<file path="src/rtl/ccff_chain_loader.sv">
// ccff_chain_loader: serialises valid/ready bitstream words onto a configuration flop chain.
// Define CCFF_READBACK_EN to add rd_* ports returning the bits that leave the chain on ccff_tail.
module ccff_chain_loader #(
  parameter int CHAIN_LEN = 24,
  parameter int WORD_W    = 8,
  parameter int CNT_W     = 5
) (
  input  logic              prog_clk,
  input  logic              prog_reset,
  input  logic              start,
  input  logic [WORD_W-1:0] cfg_data,
  input  logic              cfg_valid,
  output logic              cfg_ready,
  output logic              ccff_head,
  output logic              ccff_shift_en,
  input  logic              ccff_tail,
  output logic              busy,
  output logic              done
`ifdef CCFF_READBACK_EN
  ,
  output logic [WORD_W-1:0] rd_data,
  output logic              rd_valid,
  input  logic              rd_ready
`endif
);

  localparam int IDX_W = (WORD_W > 1) ? $clog2(WORD_W) : 1;

  typedef enum logic [1:0] {S_IDLE, S_LOAD, S_SHIFT, S_DONE} state_t;

  state_t            r_state;
  state_t            w_state_next;
  logic [WORD_W-1:0] r_shreg;
  logic [IDX_W-1:0]  r_idx;
  logic [CNT_W-1:0]  r_total;
  logic              r_busy;
  logic              r_done;
  logic              w_accept;
  logic              w_start_ok;
  logic              w_last_bit;
  logic              w_word_end;
  logic              w_stall;
  logic              w_fin;
  logic              w_drain_ok;

  assign w_accept   = (r_state == S_LOAD) && cfg_valid;
  assign w_start_ok = start && ((r_state == S_IDLE) || (r_state == S_DONE));
  assign w_last_bit = (r_total == CNT_W'(CHAIN_LEN - 1));
  assign w_word_end = (r_idx == IDX_W'(WORD_W - 1));

`ifdef CCFF_READBACK_EN
  // After the final shift the FSM lingers in SHIFT until the last readback word drains.
  localparam state_t FINAL_STATE = S_SHIFT;

  logic [WORD_W-1:0] r_rd_sh;
  logic [WORD_W-1:0] r_rd_data;
  logic [WORD_W-1:0] w_rd_word;
  logic [IDX_W-1:0]  r_rd_cnt;
  logic              r_rd_valid;
  logic              w_rd_emit;

  assign w_rd_emit  = (r_rd_cnt == IDX_W'(WORD_W - 1)) || w_last_bit;
  assign w_rd_word  = r_rd_sh | (WORD_W'(ccff_tail) << r_rd_cnt);
  assign w_stall    = r_rd_valid && !rd_ready && w_rd_emit;
  assign w_fin      = (r_total == CNT_W'(CHAIN_LEN));
  assign w_drain_ok = !r_rd_valid || rd_ready;

  always_ff @(posedge prog_clk) begin
    if (prog_reset) begin
      r_rd_sh    <= '0;
      r_rd_cnt   <= '0;
      r_rd_data  <= '0;
      r_rd_valid <= 1'b0;
    end else begin
      if (r_rd_valid && rd_ready) begin
        r_rd_valid <= 1'b0;
      end
      if (ccff_shift_en) begin
        if (w_rd_emit) begin
          r_rd_data  <= w_rd_word;
          r_rd_valid <= 1'b1;
          r_rd_sh    <= '0;
          r_rd_cnt   <= '0;
        end else begin
          r_rd_sh  <= w_rd_word;
          r_rd_cnt <= r_rd_cnt + IDX_W'(1);
        end
      end
    end
  end

  assign rd_data  = r_rd_data;
  assign rd_valid = r_rd_valid;
`else
  localparam state_t FINAL_STATE = S_DONE;

  logic w_unused_tail;
  assign w_unused_tail = ccff_tail;
  assign w_stall       = 1'b0;
  assign w_fin         = 1'b0;
  assign w_drain_ok    = 1'b1;
`endif

  always_ff @(posedge prog_clk) begin
    if (prog_reset) begin
      r_state <= S_IDLE;
    end else begin
      r_state <= w_state_next;
    end
  end

  always_comb begin
    w_state_next = r_state;
    case (r_state)
      S_IDLE:  if (start) w_state_next = S_LOAD;
      S_LOAD:  if (cfg_valid) w_state_next = S_SHIFT;
      S_SHIFT: begin
        if (w_fin) begin
          if (w_drain_ok) w_state_next = S_DONE;
        end else if (!w_stall) begin
          // Chain length wins over word boundary so a short final word is truncated.
          if (w_last_bit) w_state_next = FINAL_STATE;
          else if (w_word_end) w_state_next = S_LOAD;
        end
      end
      S_DONE:  if (start) w_state_next = S_LOAD;
      default: w_state_next = S_IDLE;
    endcase
  end

  always_comb begin
    cfg_ready     = (r_state == S_LOAD);
    ccff_shift_en = (r_state == S_SHIFT) && !w_fin && !w_stall;
  end

  always_ff @(posedge prog_clk) begin
    if (prog_reset) begin
      r_shreg <= '0;
      r_idx   <= '0;
      r_total <= '0;
      r_busy  <= 1'b0;
      r_done  <= 1'b0;
    end else begin
      r_busy <= (w_state_next == S_LOAD) || (w_state_next == S_SHIFT);
      r_done <= (w_state_next == S_DONE);
      if (w_start_ok) begin
        r_total <= '0;
      end
      if (w_accept) begin
        r_shreg <= cfg_data;
        r_idx   <= '0;
      end else if (ccff_shift_en) begin
        r_shreg <= r_shreg >> 1;
        r_idx   <= r_idx + IDX_W'(1);
        r_total <= r_total + CNT_W'(1);
      end
    end
  end

  assign ccff_head = r_shreg[0];
  assign busy      = r_busy;
  assign done      = r_done;

endmodule

</file>
<file path="config.mk">
export PLATFORM = ihp-sg13g2
export DESIGN_NAME = ccff_chain_loader
export DESIGN_NICKNAME = d
export VERILOG_FILES = /design/src/rtl/ccff_chain_loader.sv
export SDC_FILE = /design/constraint.sdc
export NUM_CORES = 1
export LEC_CHECK = 0
export BUFFER_PORTS_ARGS = -buffer_cell sg13g2_buf_2
export CELL_PAD_IN_SITES_DETAIL_PLACEMENT = 0
export CELL_PAD_IN_SITES_GLOBAL_PLACEMENT = 1
export CORE_AREA = 17 17 85 88
export DETAILED_ROUTE_END_ITERATION = 10
export DIE_AREA = 0 0 102 105
export HOLD_SLACK_MARGIN = 0.15
export MAX_ROUTING_LAYER = Metal4
export PLACE_DENSITY_LB_ADDON = 0.3
export REMOVE_ABC_BUFFERS = 1
export SLEW_MARGIN = 20
export SYNTH_ARGS = -nofsm -noshare
export SYNTH_HDL_FRONTEND = slang
export SYNTH_SLANG_ARGS = --single-unit
</file>
<file path="constraint.sdc">
create_clock -name prog_clk -period 1.1 [get_ports prog_clk]
set_clock_uncertainty 0.2 [all_clocks]
set_input_delay 0.22 -clock prog_clk [delete_from_list [all_inputs] [get_ports prog_clk]]
set_output_delay 0.22 -clock prog_clk [all_outputs]
set_load 0.005 [all_outputs]
</file>
-- Word-level counts from Yosys, hierarchy flattened
Index checks and enable logic that the tools add are counted.
- register bits after elaboration: 20
- word-level logic and storage cells: 34
- bits of input ports: 13
- output and inout port bits: 5
- reductions and logical operators: 8
- equality and inequality tests: 8
- $add $sub $neg: 2
- muxes and demuxes: 10
- operator list (operator ; number):
    $mux W8 ; 2
    $mux W5 ; 3
    $eq A2 B2 Y1 const B ; 4
    $mux W2 ; 4
    $pmux W2 S3 ; 1
    $add A5 B1 Y5 const B ; 1
    $eq A5 B5 Y1 const B ; 1
    $eq A2 B1 Y1 const B ; 2
    $reduce_or A2 Y1 ; 2
    $add A3 B1 Y3 const B ; 1
    $eq A3 B3 Y1 const B ; 1
    $logic_and A1 B1 Y1 ; 2
    $logic_not A2 Y1 ; 1
    $logic_or A1 B1 Y1 ; 2
    $reduce_bool A2 Y1 ; 1

-- Longest topological paths before layout
Gate-level depths: netlist (run 1).
- depth in word-level cells: 6
- gate-level depth with buffers: 6
- gate-level depth less buffers: 5

-- Least setup slack after synthesis (run 1)
OpenSTA, ideal clock, no wires.
- kind: register to register
- start point: register r_state[0]
- end point: register r_total[3]
- buffers on the path: 0
- stages on the path, launching flop included: 5
- path slack: 56 ps
- library setup time: 117 ps
- required time: 783 ps
- period minus slack after synthesis: 1044 ps
- data arrival time: 727 ps
- cell sequence: dfrbpq_1 > nand2b_2 > nor3_2 > xor2_1 > and2_1
- longest elaborated chain between the ends: 6
- elaborated cells between the ends (all ways): 10
- classes of those cells: 3 x eq/ne; 3 x mux; 4 x reduce/logical
- RTL lines (element ; line ; RTL):
    start: declaration ; 31 ; state_t r_state;
    start signal: assignment ; 108 ; r_state <= w_state_next;
    $eq A2 B2 Y1 / $logic_not A2 Y1 (equally long branches) ; 47 ; assign w_start_ok = start && ((r_state == S_IDLE) || (r_state == S_DONE));
    $logic_or A1 B1 Y1 ; 47 ;
    $logic_and A1 B1 Y1 ; 47 ;
    $mux W5 ; 146 ; if (w_start_ok) begin
    $mux W5 ; 152 ; end else if (ccff_shift_en) begin
    $mux W5 (*) ; 149 ; if (w_accept) begin
    end signal: assignment ; 155 ; r_total <= r_total + CNT_W'(1);
    end: declaration ; 35 ; logic [CNT_W-1:0] r_total;
Mark *: on every way between the ends. The rest lies on a longest branch, timed or not.
A chain may end at the register's enable or synchronous reset.

-- Worst setup path in the final report (run 1)
- start point: register r_state[0]
- end point: output port ccff_shift_en
- longest elaborated chain between the ends: 1
- RTL lines (element ; line ; RTL):
    $eq A2 B2 Y1 ; 133 ; ccff_shift_en = (r_state == S_SHIFT) && !w_fin && !w_stall;
    end: declaration ; 15 ; output logic ccff_shift_en,
No other way between the ends.

==> impl_metrics.sql, run 1 <==
INSERT INTO impl_metrics (metric_group, metric, value, unit) VALUES
('logic_synthesis', 'synthFlopType', 'sg13g2_dfrbpq_1', ''),
('logic_synthesis', 'yosys_register_bits', '20', ''),
('routing', 'antenna_violating_nets_post_route', '0', ''),
('worst_setup_path', 'critical_path_sink_type', 'output pin', ''),
('clock_network', 'skew_pair_late_insertion_delay', '200', 'ps'),
('worst_setup_path', 'critical_path.cell_chain', 'nand2b_2 > inv_4 > buf_8 > buf_8', ''),
('logic_synthesis', 'netlist.top_cell.by_area', 'sg13g2_dfrbpq_1', ''),
('clock_network', 'tritoncts', 'built', ''),
('sta', 'maxSlewHeadroom', '91.9', '%'),
('sta', 'hold_viol', '0', ''),
('die', 'coreArea', '0.00460', 'mm2'),
('power', 'p_leak', '0.138', 'uW'),
('routing', 'metal3RoutedLength', '1240', 'um'),
('die', 'core.rowCount', '18', ''),
('sta', 'drv_fanout', '0', ''),
('clock_network', 'clock_tree.root_cell', 'sg13g2_buf_2', ''),
('die', 'tap-cell-count', '0', ''),
('sta', 'final_setup_vio_count', '3', ''),
('die', 'die_h', '105', 'um'),
('worst_setup_path', 'reg2reg_slack', '-10', 'ps'),
('routing', 'vias_per_cell', '5.15', ''),
('finish', 'final_area', '0.00270', 'mm2'),
('worst_setup_path', 'timing.critical_path.slowest_cell_delay', '190', 'ps'),
('worst_setup_path', 'reg2reg_from', 'r_state[0]', ''),
('routing', 'drt_first_iter_violations', '84', ''),
('finish', 'layout.filler_cells', '245', ''),
('power', 'power_density', '563', 'mW/mm2'),
('clock_network', 'clkSlewWorstSetupHoldPaths', '60', 'ps'),
('logic_synthesis', 'yosysSeqAreaShare', '55.0', '%'),
('grt', 'grt_start_max_net_pins', '9', ''),
('logic_synthesis', 'yosys.area.top_type_share', '55.0', '%'),
('logic_synthesis', 'syn_area_per_cell', '18.0', 'um2'),
('worst_hold_path', 'timing.hold.worst.start', 'r_shreg[3]', ''),
('routing', 'detailroute.via_count', '907', ''),
('worst_setup_path', 'critical_path_peak_fanout', '8', ''),
('logic_synthesis', 'post_synth_instance_area', '0.00178', 'mm2'),
('routing', 'routedLengthmetal2', '2070', 'um'),
('worst_setup_path', 'cp_data_required_time', '680', 'ps'),
('die', 'initial_core_util', '38.7', '%'),
('routing', 'top_signal_layer_used', 'Metal4', ''),
('worst_setup_path', 'slowest_stage', 'sg13g2_dfrbpq_2', ''),
('finish', 'drive_above_1_share', '27.8', '%'),
('worst_hold_path', 'min-delay-path-class', 'reg -> reg', ''),
('worst_setup_path', 'crit_path_start', 'r_state[0]', ''),
('logic_synthesis', 'leading_cell_type_by_number_of_instances_after_synthesis', 'sg13g2_dfrbpq_1', ''),
('grt', 'global_route.overflow_total', '0', ''),
('sta', 'final_slew_viol_count', '0', ''),
('run', 'number_of_violations_of_the_max_capacitance_limit', '0', ''),
('grt', 'grt_util_all_layers', '6.45', '%'),
('die', 'design.portCount', '18', ''),
('routing', 'metal4_length', '233', 'um'),
('placement', 'post-dp-hpwl', '2130', 'um'),
('logic_synthesis', 'syn-instance-count', '99', ''),
('sta', 'fin_ws', '-16.9', 'ps'),
('logic_synthesis', 'ys_types', '26', ''),
('logic_synthesis', 'synthesis.yosys.warnings', '1', ''),
('finish', 'area_growth_syn_to_layout', '51.7', '%'),
('power', 'total_power', '1520', 'uW'),
('sta', 'final.period_utilization', '102', '%'),
('grt', 'antenna_found_initial', '0', ''),
('worst_setup_path', 'worstSetupPathType', 'reg -> out', ''),
('sta', 'max_clock_freq', '895', 'MHz'),
('clock_network', 'cts_inserted_buffers', '5', ''),
('power', 'max-vdd-ir-drop', '2.76', 'mV'),
('sta', 'period_needed', '1120', 'ps'),
('routing', 'finalWirelength', '3540', 'um'),
('clock_network', 'clockBufferDepth', '2', ''),
('outcome', 'outcome', 'complete, but fails checks', ''),
('outcome', 'violations', 'negative setup slack', ''),
('placement', 'port_buffers', '16', ''),
('clock_network', 'cts-htree-levels', '2', '');
where the power goes:
group / switching (uW) / internal, uW
Combinational: 96.3 / 147
Sequential: 10.9 / 1020
Clock: 158 / 90.6
Total: 266 / 1260
cells in the final DEF (no fill, tap or decap), drive strengths merged:
cell type,count
nor3,5
nand3,3
and2,8
nor2,3
dlygate4sd2,1
nor4,1
xor2,3
a21oi,12
nand2b,1
inv,2
mux2,1
a21o,1
tiehi,20
dlygate4sd3,23
xnor2,5
nand3b,1
a22oi,7
or2,2
dfrbpq,20
nand2,15
buf,39
nor2b,3
cell families after synthesis:
group	after synthesis	synth area share (%)
AND/OR/NAND/NOR	42	21.6
AO/OA/AOI/OAI	20	11.1
flip-flops	20	55.0
XOR/XNOR	8	6.52
buffers and inverters	7	4.38
multiplexers	1	1.02
other	1	0.407
routing by layer:
metal | global-route usage, % | up-vias
Metal1 | - | 484
Metal5 | - | -
Metal2 | 13.0 | 395
Metal3 | 6.15 | 28
Metal4 | 0.331 | 0
state kept, by name (all words and copies together) (netlist names):
name / cells
r_shreg: 8
r_total: 5
r_idx: 3
r_state: 2
busy: 1
done: 1
worst paths after layout:
check | to | depth (start not counted)
min | r_shreg[2] | 2
max reg2reg | r_idx[2] | 6
max | ccff_shift_en | 4
min reg2reg | r_shreg[2] | 2
through the flow:
step           hold slack (ps)  setup WS (ps)  instances
3_3_place_gp              83.4          -12.1        139
4_1_cts                    134          -21.4        170
6_report                   157          -16.9        176
2_1_floorplan             72.2           32.9        113
5_1_grt                    154          -79.8        176
3_5_place_dp              88.1          -23.4        139
final cells by class:
cell class	count	area, um2	share of cell area (%)
timing repair buffer	58	762	28.2
sequential	20	983	36.4
clock buffer	5	45.4	1.68
multi-input combinational	71	751	27.8
tie	20	145	5.37
inverter	2	16.3	0.604
critical path: cells and delay by family (launching register included):
| family | cells | cell delay (ps) |
|---|---|---|
| buffers and inverters | 3 | 190 |
| DFF | 1 | 190 |
| and+or+nand+nor | 1 | 120 |
what timing repair did:
item	4_1_cts	5_1_grt
gates resized for setup	9	14
endpoints found under the hold margin	18	5
hold buffers	22	2
setup buffers	4	4
pin swaps	3	5
setup endpoints to repair	12	22
No activity file was read; power rests on OpenSTA's default activity.
==> run 2: changes to the inputs <==
- ABC_AREA: unset -> 1
- BUFFER_PORTS_ARGS: -buffer_cell sg13g2_buf_2 -> unset
- CORE_AREA: 17 17 85 88 -> 17 17 86 89
- DIE_AREA: 0 0 102 105 -> 0 0 103 106
- DONT_BUFFER_PORTS: unset -> 1
- clock period: 1.1 -> 1.4 ns (I/O delays scaled with it)
==> run 2 against run 1 <==
  * Clock power is 23% lower
  * Sequential power is 21% lower
  * Total power is 27% lower
  * Critical path type is now in -> reg
  * Largest power group unchanged
  * Highest routed layer unchanged
  * Core utilization is 7.3 points lower
  * The run now ends clean
==> impl_metrics.sql, run 2 <==
INSERT INTO impl_metrics (metric_group, metric, value, unit) VALUES
('sta', 'final_slew_viol_count', '0', ''),
('logic_synthesis', 'leading_cell_type_by_number_of_instances_after_synthesis', 'sg13g2_dfrbpq_1', ''),
('logic_synthesis', 'post_synth_instance_area', '0.00180', 'mm2'),
('logic_synthesis', 'ys_types', '22', ''),
('die', 'design.portCount', '18', ''),
('finish', 'seq_area', '980', 'um2'),
('clock_network', 'skew_pair_late_insertion_delay', '200', 'ps'),
('die', 'core.rowCount', '18', ''),
('worst_setup_path', 'worstPathArrival', '1150', 'ps'),
('finish', 'area_growth_syn_to_layout', '33.3', '%'),
('logic_synthesis', 'largest_family_of_logic_cells_by_synthesized_area', 'simple AND/OR/NAND/NOR gates', ''),
('die', 'coreArea', '0.00467', 'mm2'),
('power', 'seq_power_share', '72.8', '%'),
('clock_network', 'tritoncts_num_sinks', '20', ''),
('die', 'tap-cell-count', '0', ''),
('sta', 'transition_time_of_the_tightest_slew_check_pin', '195', 'ps'),
('finish', 'largest_register', 'r_shreg', ''),
('grt', 'top_usage_layer', 'Metal2', ''),
('worst_setup_path', 'worstSetupPathType', 'in -> reg', ''),
('finish', 'mostFrequentLayoutCell', 'sg13g2_dlygate4sd3_1', ''),
('logic_synthesis', 'syn-instance-count', '116', ''),
('sta', 'period_needed', '1290', 'ps'),
('grt', 'metal3_usage', '7.45', '%'),
('logic_synthesis', 'synthesis.yosys.warnings', '1', ''),
('grt', 'grt_start_max_net_pins', '14', ''),
('worst_setup_path', 'cp_data_required_time', '1260', 'ps'),
('die', 'die_h', '106', 'um'),
('die', 'initial_core_util', '38.5', '%'),
('finish', 'layout.filler_cells', '293', ''),
('routing', 'vias_per_cell', '5.22', ''),
('outcome', 'outcome', 'finished, final reports clean', ''),
('clock_network', 'tritoncts', 'built', ''),
('power', 'power_report.internal_total', '924', 'uW'),
('logic_synthesis', 'synth_compound_area_share', '9.36', '%'),
('worst_setup_path', 'crit_path_start', 'prog_reset', ''),
('clock_network', 'cts-htree-levels', '2', ''),
('placement', 'port_buffers', '0', ''),
('routing', 'avgRoutedWirePerCell', '19.6', 'um'),
('worst_hold_path', 'timing.hold.worst.start', 'r_total[4]', ''),
('grt', 'grt_util_all_layers', '6.84', '%'),
('worst_hold_path', 'min-delay-path-class', 'reg -> reg', ''),
('sta', 'final.period_utilization', '92.3', '%'),
('worst_setup_path', 'worst_setup_path_start_kind', 'primary input', ''),
('finish', 'number_of_flip_flops_in_the_largest_register', '8', ''),
('die', 'die-width', '103', 'um'),
('sta', 'grt_setup_unrepaired', 'no', ''),
('power', 'p_clk_share', '17.1', '%'),
('finish', 'multi_input_area', '728', 'um2'),
('routing', 'drt_first_iter_violations', '38', ''),
('sta', 'tns', '0', 'ps'),
('worst_setup_path', 'reg2reg_from', 'r_state[1]', ''),
('sta', 'maxSlewHeadroom', '92.2', '%'),
('grt', 'antenna_found_initial', '0', ''),
('sta', 'max_clock_freq', '774', 'MHz'),
('routing', 'drt_first_pass_iters', '2', ''),
('sta', 'final_setup_vio_count', '0', ''),
('logic_synthesis', 'yosysSeqAreaShare', '54.4', '%'),
('logic_synthesis', 'synth_xor_area_share', '0.807', '%'),
('grt', 'wire_length_of_the_first_global_routing_pass', '5680', 'um'),
('logic_synthesis', 'yosys_register_bits', '20', ''),
('power', 'power.share.switching', '16.8', '%'),
('grt', 'grtUsagemetal2', '12.8', '%'),
('clock_network', 'postCtsSetupBuffers', '0', ''),
('logic_synthesis', 'post_synth_mux_area_share', '0', '%'),
('logic_synthesis', 'yosys.area.top_type_share', '54.4', '%'),
('grt', 'grt_pass1_vias', '980', ''),
('clock_network', 'clkSlewWorstSetupHoldPaths', '60', 'ps'),
('routing', 'antenna_violating_nets_post_route', '0', ''),
('routing', 'finalWirelength', '3250', 'um'),
('sta', 'hold_viol', '0', ''),
('sta', 'drv_fanout', '0', ''),
('power', 'p_leak', '0.149', 'uW'),
('power', 'max-vdd-ir-drop', '5.24', 'mV'),
('power', 'power_density', '463', 'mW/mm2'),
('grt', 'globalRoutemetal4Util', '0', '%'),
('clock_network', 'clock_tree.root_cell', 'sg13g2_buf_2', ''),
('logic_synthesis', 'synthFlopType', 'sg13g2_dfrbpq_1', ''),
('routing', 'dr_drc_count', '0', ''),
('worst_setup_path', 'critical_path_peak_fanout', '8', ''),
('logic_synthesis', 'syn_area_per_cell', '15.5', 'um2'),
('placement', 'routabilityCongestion', '0.592', ''),
('power', 'switching_power', '187', 'uW'),
('clock_network', 'clockBufferDepth', '2', ''),
('finish', 'drive_above_1_share', '12.0', '%'),
('finish', 'reg_top3', 'r_shreg (8), r_total (5), r_idx (3)', ''),
('logic_synthesis', 'synthTopCellsByCount', 'sg13g2_dfrbpq_1 (20), sg13g2_nand2_1 (19), sg13g2_nor2_1 (18), sg13g2_a21oi_1 (9)', ''),
('finish', 'most_frequent_cells_in_the_layout', 'sg13g2_dlygate4sd3_1 (25), sg13g2_dfrbpq_1 (20), sg13g2_tiehi (20)', ''),
('logic_synthesis', 'synthTopCellsByArea', 'sg13g2_dfrbpq_1 (54%), sg13g2_nand2_1 (7.7%), sg13g2_nor2_1 (7.3%)', ''),
('finish', 'num-nets-final', '181', ''),
('grt', 'global_route.overflow_total', '0', ''),
('die', 'die_area', '0.0109', 'mm2'),
('worst_setup_path', 'critical_path_sink_type', 'register', ''),
('finish', 'antennaDiodeCount', '0', ''),
('logic_synthesis', 'netlist.top_cell.by_area', 'sg13g2_dfrbpq_1', ''),
('run', 'number_of_violations_of_the_max_capacitance_limit', '0', ''),
('power', 'share_comb_of_total_power', '10.1', '%'),
('placement', 'post-dp-hpwl', '2200', 'um'),
('clock_network', 'cts_inserted_buffers', '5', ''),
('routing', 'detailroute.via_count', '866', ''),
('logic_synthesis', 'post_synth_and_or_nand_nor_area_fraction', '30.2', '%'),
('sta', 'fin_hold_ws', '149', 'ps');
-- run 2: area by class of cell --
class | count | share of cell area [%]
tie | 20 | 6.05
clock buffer | 5 | 1.89
multi-input combinational | 82 | 30.3
timing repair buffer | 28 | 18.0
inverter | 11 | 2.87
sequential | 20 | 40.8
-- run 2: final timing paths --
| kind | slack [ps] | end | cells past startpoint |
|---|---|---|---|
| worst max-delay path | 110 | r_idx[2] | 5 |
| worst max register to register | 230 | busy | 8 |
| worst min register to register | 150 | r_total[4] | 2 |
| worst min-delay path | 150 | r_total[4] | 2 |
-- run 2: through the flow --
step	utilization, %	cell area, um2	total power [uW]	instances	setup slack (ps)
6_report	51.4	2400	1110	166	108
5_1_grt	51.4	2400	1160	166	27.2
4_1_cts	51.0	2380	1120	164	54.0
3_5_place_dp	41.3	1930	895	134	245
3_3_place_gp	41.3	1930	894	134	241
2_1_floorplan	-	1920	878	133	275
-- run 2: timing repair --
action	in CTS	in global routing
hold buffers	25	0
resized for setup	0	1
hold endpoints to repair	20	0
setup endpoints to repair	0	1
-- run 2: layer usage --
| metal | vias up | routed length [um] |
|---|---|---|
| Metal4 | 0 | 17 |
| Metal3 | 8 | 1360 |
| Metal2 | 385 | 1880 |
| Metal1 | 473 | - |
| Metal5 | - | 0 |
-- run 2: cell families after synthesis --
logic type | after synthesis
AND/OR/NAND/NOR | 64
flip-flops | 20
AO/OA/AOI/OAI | 17
buffers and inverters | 13
XOR/XNOR | 1
other | 1
-- run 2: power groups by stage --
stage | clock network, uW | logic, uW | registers (uW)
finish | 191 | 112 | 809
detailed placement | 0 | 72.0 | 823
global route | 221 | 127 | 808
CTS | 198 | 109 | 808
floorplan | 0 | 58.0 | 820
global placement | 0 | 71.5 | 822
-- run 2: worst max-delay path: stages --
cell and delay [ps]:
sg13g2_dlygate4sd3_1 380, sg13g2_buf_1 160, sg13g2_inv_1 100, sg13g2_nand2_1 110, sg13g2_nor3_1 130
